[src/rtl/mem_access_stage_pkg.sv]
// Shared constants for the MEM stage: funct3 access encodings, FSM states and
// data-memory strobe width, plus small decode helpers.
package mem_access_stage_pkg;

    localparam int DMEM_STRB_WIDTH = 4;

    localparam logic [2:0] F3_B  = 3'b000;
    localparam logic [2:0] F3_H  = 3'b001;
    localparam logic [2:0] F3_W  = 3'b010;
    localparam logic [2:0] F3_BU = 3'b100;
    localparam logic [2:0] F3_HU = 3'b101;

    typedef enum logic {
        ST_IDLE   = 1'b0,
        ST_ACCESS = 1'b1
    } state_t;

    typedef enum logic [1:0] {
        SZ_BYTE = 2'd0,
        SZ_HALF = 2'd1,
        SZ_WORD = 2'd2
    } size_t;

    // Reserved encodings fall through to a word access.
    function automatic size_t access_size(input logic [2:0] funct3);
        case (funct3)
            F3_B, F3_BU: return SZ_BYTE;
            F3_H, F3_HU: return SZ_HALF;
            default:     return SZ_WORD;
        endcase
    endfunction

    function automatic logic is_misaligned(input logic [2:0] funct3, input logic [1:0] off);
        case (access_size(funct3))
            SZ_HALF: return off[0];
            SZ_WORD: return off != 2'b00;
            default: return 1'b0;
        endcase
    endfunction

endpackage

[src/rtl/mem_access_stage_load_extend.sv]
// Load lane extraction: pick the byte/half addressed by addr_lo out of the
// read word and sign- or zero-extend it according to funct3.
module load_extend
    import mem_access_stage_pkg::*;
#(
    parameter int DATA_WIDTH = 32
) (
    input  logic [DATA_WIDTH-1:0] rdata,
    input  logic [1:0]            addr_lo,
    input  logic [2:0]            funct3,
    output logic [DATA_WIDTH-1:0] data
);

    logic [7:0]  lane_b;
    logic [15:0] lane_h;

    always_comb begin
        lane_b = rdata[{addr_lo, 3'b000} +: 8];
        lane_h = rdata[{addr_lo[1], 4'b0000} +: 16];
        case (funct3)
            F3_B:    data = {{(DATA_WIDTH-8){lane_b[7]}}, lane_b};
            F3_BU:   data = {{(DATA_WIDTH-8){1'b0}}, lane_b};
            F3_H:    data = {{(DATA_WIDTH-16){lane_h[15]}}, lane_h};
            F3_HU:   data = {{(DATA_WIDTH-16){1'b0}}, lane_h};
            default: data = rdata;
        endcase
    end

endmodule

[src/rtl/mem_access_stage.sv]
// MEM pipeline stage: drives the request/ready data-memory port and registers
// results toward write-back. Optional access timeout via `define MEM_TIMEOUT_EN.
//
// state     | meaning
// ST_IDLE   | accept from EX; ALU ops and misaligned accesses retire next edge
// ST_ACCESS | memory request outstanding, dmem_* held, stall until dmem_ready
module mem_access_stage
    import mem_access_stage_pkg::*;
#(
    parameter int DATA_WIDTH     = 32,
    parameter int ADDR_WIDTH     = 32,
    parameter int REG_ADDR_WIDTH = 5,
    parameter int TIMEOUT_CYCLES = 256
) (
    input  logic                       clk,
    input  logic                       rst,
    input  logic                       ex_valid,
    input  logic [DATA_WIDTH-1:0]      ex_alu_result,
    input  logic [DATA_WIDTH-1:0]      ex_store_data,
    input  logic                       ex_mem_read,
    input  logic                       ex_mem_write,
    input  logic [2:0]                 ex_funct3,
    input  logic [REG_ADDR_WIDTH-1:0]  ex_rd,
    input  logic                       ex_reg_write,
    output logic                       mem_stall,
    output logic                       dmem_req,
    output logic                       dmem_we,
    output logic [ADDR_WIDTH-1:0]      dmem_addr,
    output logic [DATA_WIDTH-1:0]      dmem_wdata,
    output logic [DMEM_STRB_WIDTH-1:0] dmem_wstrb,
    input  logic                       dmem_ready,
    input  logic [DATA_WIDTH-1:0]      dmem_rdata,
    output logic                       wb_valid,
    output logic [DATA_WIDTH-1:0]      wb_data,
    output logic [REG_ADDR_WIDTH-1:0]  wb_rd,
    output logic                       wb_reg_write,
`ifdef MEM_TIMEOUT_EN
    output logic                       bus_error,
`endif
    output logic                       misalign
);

    state_t state, state_next;

    logic                      is_mem;
    logic                      is_store;
    logic [1:0]                off;
    logic                      bad_align;
    logic                      start;
    logic [ADDR_WIDTH-1:0]     addr_full;
    logic [DATA_WIDTH-1:0]     st_wdata;
    logic [DMEM_STRB_WIDTH-1:0] st_strb;
    logic [DATA_WIDTH-1:0]     ld_data;

    logic                      acc_load;
    logic [2:0]                acc_funct3;
    logic [1:0]                acc_off;
    logic [REG_ADDR_WIDTH-1:0] acc_rd;
    logic                      acc_reg_write;

    assign is_mem    = ex_mem_read | ex_mem_write;
    assign is_store  = ex_mem_write;
    assign off       = ex_alu_result[1:0];
    assign bad_align = is_mem && is_misaligned(ex_funct3, off);
    assign start     = (state == ST_IDLE) && ex_valid && is_mem && !bad_align;
    assign addr_full = ADDR_WIDTH'(ex_alu_result);

`ifdef MEM_TIMEOUT_EN
    localparam int CNT_W = ($clog2(TIMEOUT_CYCLES) > 8) ? $clog2(TIMEOUT_CYCLES) : 8;
    logic [CNT_W-1:0] wait_cnt;
    logic             expire;
    assign expire = (state == ST_ACCESS) && !dmem_ready &&
                    (wait_cnt == CNT_W'(TIMEOUT_CYCLES - 1));
`endif

    always_comb begin
        st_strb  = {DMEM_STRB_WIDTH{1'b1}};
        st_wdata = ex_store_data;
        case (access_size(ex_funct3))
            SZ_BYTE: begin
                st_strb  = DMEM_STRB_WIDTH'(1) << off;
                st_wdata = {(DATA_WIDTH/8){ex_store_data[7:0]}};
            end
            SZ_HALF: begin
                st_strb  = DMEM_STRB_WIDTH'(3) << off;
                st_wdata = {(DATA_WIDTH/16){ex_store_data[15:0]}};
            end
            default: ;
        endcase
    end

    load_extend #(.DATA_WIDTH(DATA_WIDTH)) u_load_extend (
        .rdata   (dmem_rdata),
        .addr_lo (acc_off),
        .funct3  (acc_funct3),
        .data    (ld_data)
    );

    always_comb begin
        state_next = state;
        mem_stall  = 1'b0;
        case (state)
            ST_IDLE: begin
                if (start) begin
                    state_next = ST_ACCESS;
                    mem_stall  = 1'b1;
                end
            end
            ST_ACCESS: begin
                mem_stall = !dmem_ready;
                if (dmem_ready) state_next = ST_IDLE;
`ifdef MEM_TIMEOUT_EN
                if (expire) begin
                    state_next = ST_IDLE;
                    mem_stall  = 1'b0;
                end
`endif
            end
            default: state_next = ST_IDLE;
        endcase
    end

    always_ff @(posedge clk) begin
        if (rst) begin
            state         <= ST_IDLE;
            wb_valid      <= 1'b0;
            wb_data       <= '0;
            wb_rd         <= '0;
            wb_reg_write  <= 1'b0;
            misalign      <= 1'b0;
            dmem_req      <= 1'b0;
            dmem_we       <= 1'b0;
            dmem_addr     <= '0;
            dmem_wdata    <= '0;
            dmem_wstrb    <= '0;
            acc_load      <= 1'b0;
            acc_funct3    <= '0;
            acc_off       <= '0;
            acc_rd        <= '0;
            acc_reg_write <= 1'b0;
`ifdef MEM_TIMEOUT_EN
            wait_cnt      <= '0;
            bus_error     <= 1'b0;
`endif
        end else begin
            state    <= state_next;
            wb_valid <= 1'b0;
            misalign <= 1'b0;
`ifdef MEM_TIMEOUT_EN
            bus_error <= 1'b0;
`endif
            case (state)
                ST_IDLE: begin
                    if (ex_valid && !is_mem) begin
                        wb_valid     <= 1'b1;
                        wb_data      <= ex_alu_result;
                        wb_rd        <= ex_rd;
                        wb_reg_write <= ex_reg_write;
                    end else if (ex_valid && bad_align) begin
                        wb_valid     <= 1'b1;
                        wb_data      <= ex_alu_result;
                        wb_rd        <= ex_rd;
                        wb_reg_write <= 1'b0;
                        misalign     <= 1'b1;
                    end else if (start) begin
                        dmem_req      <= 1'b1;
                        dmem_we       <= is_store;
                        dmem_addr     <= {addr_full[ADDR_WIDTH-1:2], 2'b00};
                        dmem_wdata    <= st_wdata;
                        dmem_wstrb    <= st_strb;
                        acc_load      <= !is_store;
                        acc_funct3    <= ex_funct3;
                        acc_off       <= off;
                        acc_rd        <= ex_rd;
                        acc_reg_write <= ex_reg_write & !is_store;
`ifdef MEM_TIMEOUT_EN
                        wait_cnt      <= '0;
`endif
                    end
                end
                ST_ACCESS: begin
                    if (dmem_ready) begin
                        dmem_req     <= 1'b0;
                        wb_valid     <= 1'b1;
                        wb_rd        <= acc_rd;
                        wb_reg_write <= acc_reg_write;
                        if (acc_load) wb_data <= ld_data;
`ifdef MEM_TIMEOUT_EN
                    end else if (expire) begin
                        dmem_req     <= 1'b0;
                        wb_valid     <= 1'b1;
                        wb_rd        <= acc_rd;
                        wb_reg_write <= 1'b0;
                        bus_error    <= 1'b1;
                    end else begin
                        wait_cnt <= wait_cnt + 1'b1;
`endif
                    end
                end
                default: ;
            endcase
        end
    end

endmodule

[config.mk]
export PLATFORM = asap7
export DESIGN_NAME = mem_access_stage
export DESIGN_NICKNAME = d
export VERILOG_FILES = /design/src/rtl/mem_access_stage_pkg.sv /design/src/rtl/mem_access_stage_load_extend.sv /design/src/rtl/mem_access_stage.sv
export SDC_FILE = /design/constraint.sdc
export NUM_CORES = 1
export LEC_CHECK = 0
export BUFFER_PORTS_ARGS = -buffer_cell BUFx2_ASAP7_75t_R
export CAP_MARGIN = 10
export CORE_AREA = 1 1 14.3 14.5
export CORNER = TC
export CTS_BUF_LIST = BUFx4_ASAP7_75t_R BUFx8_ASAP7_75t_R
export DETAILED_ROUTE_END_ITERATION = 12
export DIE_AREA = 0 0 15.3 15.5
export PLACE_DENSITY_LB_ADDON = 0.12
export SYNTH_ARGS = -nofsm -noshare
export SYNTH_HDL_FRONTEND = slang
export SYNTH_SLANG_ARGS = --single-unit
export TNS_END_PERCENT = 20
[constraint.sdc]
# times in ps, capacitances in fF
create_clock -name clk -period 360 [get_ports clk]
set_input_delay 18 -clock clk [delete_from_list [all_inputs] [get_ports clk]]
set_output_delay 18 -clock clk [all_outputs]
set_load 5 [all_outputs]
==> results of run 1 <==
-- metal layers --
metal	track usage	vias to the layer above	wire length, µm
M1	-	3150	-
M2	0.260	4162	855
M3	0.221	553	1050
M4	0.0493	123	277
M5	0.0482	0	137
M6	0	0	0
M7	0	-	0
-- stage by stage --
| step | util | power, W |
|---|---|---|
| after floorplan | - | 0.000685 |
| after global placement | 0.618 | 0.000748 |
| after detailed placement | 0.618 | 0.000750 |
| after CTS | 0.682 | 0.00111 |
| after global routing | 0.683 | 0.00114 |
| final | 0.683 | 0.00111 |
-- area by class of cell --
cell class	count	share of cell area
Clock buffer	23	0.0306
Clock inverter	9	0.00488
Inverter	121	0.0446
Multi-Input combinational cell	446	0.395
Sequential cell	121	0.295
Tap cell	98	0.0239
Tie cell	2	0.000731
Timing Repair Buffer	330	0.205
-- how the worst max path moves through the flow --
stage / from / endpoint / slack [ps] / cells after the start
final: state / mem_stall / 21 / 5
after global placement: acc_off[1] / wb_data[30] / 51 / 5
after CTS: state / mem_stall / 7 / 5
after global routing: state / mem_stall / 3 / 5
after floorplan: acc_off[1] / wb_data[30] / 96 / 7
after detailed placement: acc_off[1] / wb_data[18] / 43 / 5
-- where the power goes --
part | switching [W] | internal, W | leakage [nW]
clock | 0.000152 | 0.000199 | 5.46
combinational | 0.000161 | 0.000137 | 76.6
sequential | 0.0000151 | 0.000444 | 27.1
total | 0.000328 | 0.000780 | 109
-- timing repair --
item	in CTS	in global routing
hold buffers	95	2
setup buffers	0	0
gates resized for setup	0	2
setup endpoints to repair	0	1
endpoints found under the hold margin	85	1
-- cell families after synthesis --
kind of cell	after synthesis	synth area share
compound gates	255	0.322
buf+inv	184	0.117
flops	121	0.377
simple gates	191	0.183
other cells	1	0.000468
-- worst max-delay path, cell delays in order, from the launching register on --
cell      delay [ps]
DFFHQNx2          73
OA211x2           57
NAND3x2           25
BUFx10            33
OAI21x1           21
BUFx2             32
-- placed cells by master, fill, tap and decap left out, types with 16 or more instances in the layout --
cell type	n
OR2x2	37
DFFHQNx1	120
AO21x1	63
BUFx2	316
OA211x2	97
AO211x2	17
BUFx8	18
INVx1	118
AND2x2	53
OR3x1	19
AO221x1	16
OA21x2	31
NAND2x1	51
AO32x1	25
-- state kept, by name, indices dropped and copies added (netlist names) --
name           count
state              1
acc_reg_write      1
acc_rd             5
dmem_addr         30
wb_data           32
acc_funct3         3
acc_off            2
dmem_wdata        32
acc_load           1
misalign           1
wb_reg_write       1
dmem_we            1
dmem_wstrb         4
wb_valid           1
wb_rd              5
dmem_req           1
==> flow_summary.ini, run 1 <==
[floorplanning]
die-area_um2 = 237
die_h_um = 15.5
coreArea_um2 = 175
rows = 49
start_util = 0.534
pin_count = 222
die_w_um = 15.3

[global_route]
grt_max_degree = 79
overflow = 0
grt_pass1_vias = 7576
grt_pass1_wl_mm = 3.63
track_usage = 0.117

[route]
ant_nets = 0
dr.pass1.iters = 4
vias_per_cell = 6.95
vias = 7988
wirelength_mm = 2.32
drtIter0Drc = 224
drc = 0
routedWlPerCell_um = 2.02

[min_path]
min_path_cells = 4
min_path_type = in2reg
hold_path_end = wb_data[19]
hp-start = dmem_rdata[19]

[setup_path]
worstSetupEndpointType = primary output
critical_path_arrival_ps = 321
reg2regPathDepth = 5
r2r-end = wb_data[18]
r2r-start = acc_off[1]
r2r_slack_ps = 40
crit_required_ps = 342
cp-start-kind = flop
crit_fanout = 40
path_class = reg2out

[run_status]
status = finished, final reports clean

[yosys]
ys_types = 30
synth_seq_area_share = 0.377
synthCells = 752
synth.top_cell.area_share = 0.377
synth.area.top_cells = DFFHQNx1, OA211x2, AO21x1
synth_top_area_cell = DFFHQNx1
mappedNetlistArea_um2 = 93.5
ys.flop_type = DFFHQNx1
syn_avg_cell_area_um2 = 0.124
ys_ff_latch = 121
yosys_warnings = 1
synth.most_common_cell = DFFHQNx1
synth_common_cells = DFFHQNx1, INVx1, OA211x2
ys_async_sr_fraction = 0

[placement]
dp_slack_ps = 43.2
gp_congestion = 0.617
port-buffer-count = 219
dp_hpwl_mm = 1.68
postPlaceCellArea_um2 = 108
placed_cells_incl_taps = 1021

[sta]
max_freq_mhz = 2950
fin_skew_ps = 3.85
slew_violations = 0
period_share = 0.942
setup_viol = 0
min_period_ps = 339
hold_ws_ps = 5.17
hold_viol = 0
rsz0062_at_grt = false
setup_tns_ps = 0
tightest_slew_ps = 151
setup_ws_ps = 21.0
slew_headroom = 0.528

[finish]
nets = 1150
syn_to_final_growth_pct = 27.9
n_antenna_cell = 0
regArea_um2 = 35.3
final_cells = 1150
fillCellCount = 939
drive_gt1_frac = 0.577
multi_input_area_um2 = 47.2
final_cell_area_um2 = 120

[power_and_ir_drop]
p_per_area_mw_per_mm2 = 9270
peakVddDrop_uv = 3690
p_leak_nw = 109

[clock_network]
insertion_delay_ps = 75
clock_sinks = 121
cts_buffers = 17
root_buffer = BUFx4
htreeDepth = 4
clkTransAtPathRegs_ps = 15
cts_tree = done
cts_buffer_depth = 2

[flow_run]
cap_violations = 0
Power figures use the tool's default switching activity.
==> run 2, diff against run 1 <==
--- a/config.mk
+++ b/config.mk
@@ -7,11 +7,11 @@
 export LEC_CHECK = 0
 export BUFFER_PORTS_ARGS = -buffer_cell BUFx2_ASAP7_75t_R
 export CAP_MARGIN = 10
-export CORE_AREA = 1 1 14.3 14.5
+export CORE_AREA = 1 1 14.4 14.6
 export CORNER = TC
-export CTS_BUF_LIST = BUFx4_ASAP7_75t_R BUFx8_ASAP7_75t_R
+export CTS_BUF_LIST = BUFx16f_ASAP7_75t_R
 export DETAILED_ROUTE_END_ITERATION = 12
-export DIE_AREA = 0 0 15.3 15.5
+export DIE_AREA = 0 0 15.4 15.6
 export PLACE_DENSITY_LB_ADDON = 0.12
 export SYNTH_ARGS = -nofsm -noshare
 export SYNTH_HDL_FRONTEND = slang
==> run 2 against run 1 <==
Effect of this change:
- final area shrank 0.55%
- clock skew grew 1.3 ps
- largest power group is now clock
- final cell count shrank 4.2%
- largest cell class unchanged
- worst hold slack gained 5.8 ps
- die area grew 1.3%
- sequential share of layout area grew 0.15 points
- worst setup slack gained 0.47 ps
- global-route usage shrank 0.25 points
- power grew 20%
- first-iteration DRC count shrank 6.3%
- combinational power shrank 3%
==> flow_summary.ini, run 2 (synthesis gave the netlist of run 1 again) <==
[placement]
dp_slack_ps = 55.0
gp_congestion = 0.573
dp_hpwl_mm = 1.71
placed_cells_incl_taps = 1025
port-buffer-count = 219

[sta]
hold_ws_ps = 11.0
tightest_slew_ps = 164
slew_headroom = 0.487
rsz0062_at_grt = false
min_period_ps = 339
hold_viol = 0
setup_viol = 0
max_freq_mhz = 2950
period_share = 0.940
setup_tns_ps = 0
fin_skew_ps = 5.20
slew_violations = 0
setup_ws_ps = 21.5

[floorplanning]
die_h_um = 15.6
die-area_um2 = 240
start_util = 0.519
rows = 50
die_w_um = 15.4
coreArea_um2 = 180
pin_count = 222

[global_route]
grt-busiest-layer = M2
track_usage = 0.115
grt.m4_usage = 0.0446
grt_max_degree = 85
grt_pass1_wl_mm = 3.59
overflow = 0
grt_pass1_vias = 7402
grtUsagem3 = 0.222
grtUsagem2 = 0.254

[setup_path]
worstSetupEndpointType = primary output
cp-start-kind = flop
path_class = reg2out
crit_required_ps = 342
critical_path_arrival_ps = 321
crit_fanout = 84

[route]
vias_per_cell = 7.00
dr.pass1.iters = 4
wirelength_mm = 2.30
drtIter0Drc = 210
vias = 7711
ant_nets = 0
drc = 0
routedWlPerCell_um = 2.09

[finish]
final_cells = 1102
layout_commonest_cell = BUFx2
drive_gt1_frac = 0.554
regArea_um2 = 35.3
n_antenna_cell = 0
final_cell_mix = BUFx2, DFFHQNx1, INVx1
top_regs = dmem_wdata x32, wb_data x32, dmem_addr x30
syn_to_final_growth_pct = 27.2
nets = 1100
utilization = 0.661
fillCellCount = 1003
multi_input_area_um2 = 47.2

[clock_network]
htreeDepth = 4
cts_tree = done
cts-resized-gates = 0
clock_sinks = 121
clkTransAtPathRegs_ps = 11
insertion_delay_ps = 58
cts_buffers = 17
cts-hold-fix-buffers = 45
cts_buffer_depth = 2
root_buffer = BUFx16f
cts_setup_buffers = 0

[power_and_ir_drop]
p_per_area_mw_per_mm2 = 11200
p_leak_nw = 111
peakVddDrop_uv = 4230

[min_path]
min_path_type = in2reg

[flow_run]
cap_violations = 0

[run_status]
status = finished, final reports clean
run 2: final timing paths:
| kind | depth (start not counted) | startpoint | slack (ps) | endpoint |
|---|---|---|---|---|
| worst max-delay path | 5 | state | 21 | mem_stall |
| worst max register to register | 4 | state | 55 | wb_data[18] |
| worst min register to register | 1 | acc_load | 59 | acc_load |
| worst min-delay path | 3 | ex_alu_result[17] | 11 | dmem_addr[17] |
run 2: final cells by class:
type | count | share of cell area
Multi-Input combinational cell | 446 | 0.397
Tap cell | 100 | 0.0245
Clock inverter | 12 | 0.00674
Sequential cell | 121 | 0.297
Timing Repair Buffer | 280 | 0.176
Inverter | 121 | 0.0449
Clock buffer | 20 | 0.0539
Tie cell | 2 | 0.000735
run 2: worst max-delay path: stages, from the launching register on:
cell,delay (ps)
DFFHQNx1,70
OA211x2,61
NAND3x2,23
BUFx10,40
OAI21x1,29
BUFx2,35
run 2: power breakdown:
group / internal [W] / switching, W
clock network: 0.000388 / 0.000196
logic: 0.000131 / 0.000159
registers: 0.000447 / 0.0000147
total: 0.000965 / 0.000370
run 2: routing by layer:
metal / vias to the layer above / wire length [µm]
M7: - / 0
M6: 0 / 0
M5: 0 / 106
M4: 127 / 256
M3: 576 / 1070
M2: 3958 / 867
M1: 3050 / -
run 2: metrics by stage:
step / area [µm²] / total power (W)
5_1_grt: 119 / 0.00137
2_1_floorplan: 93.5 / 0.000685
3_5_place_dp: 108 / 0.000751
6_report: 119 / 0.00134
3_3_place_gp: 108 / 0.000749
4_1_cts: 119 / 0.00134
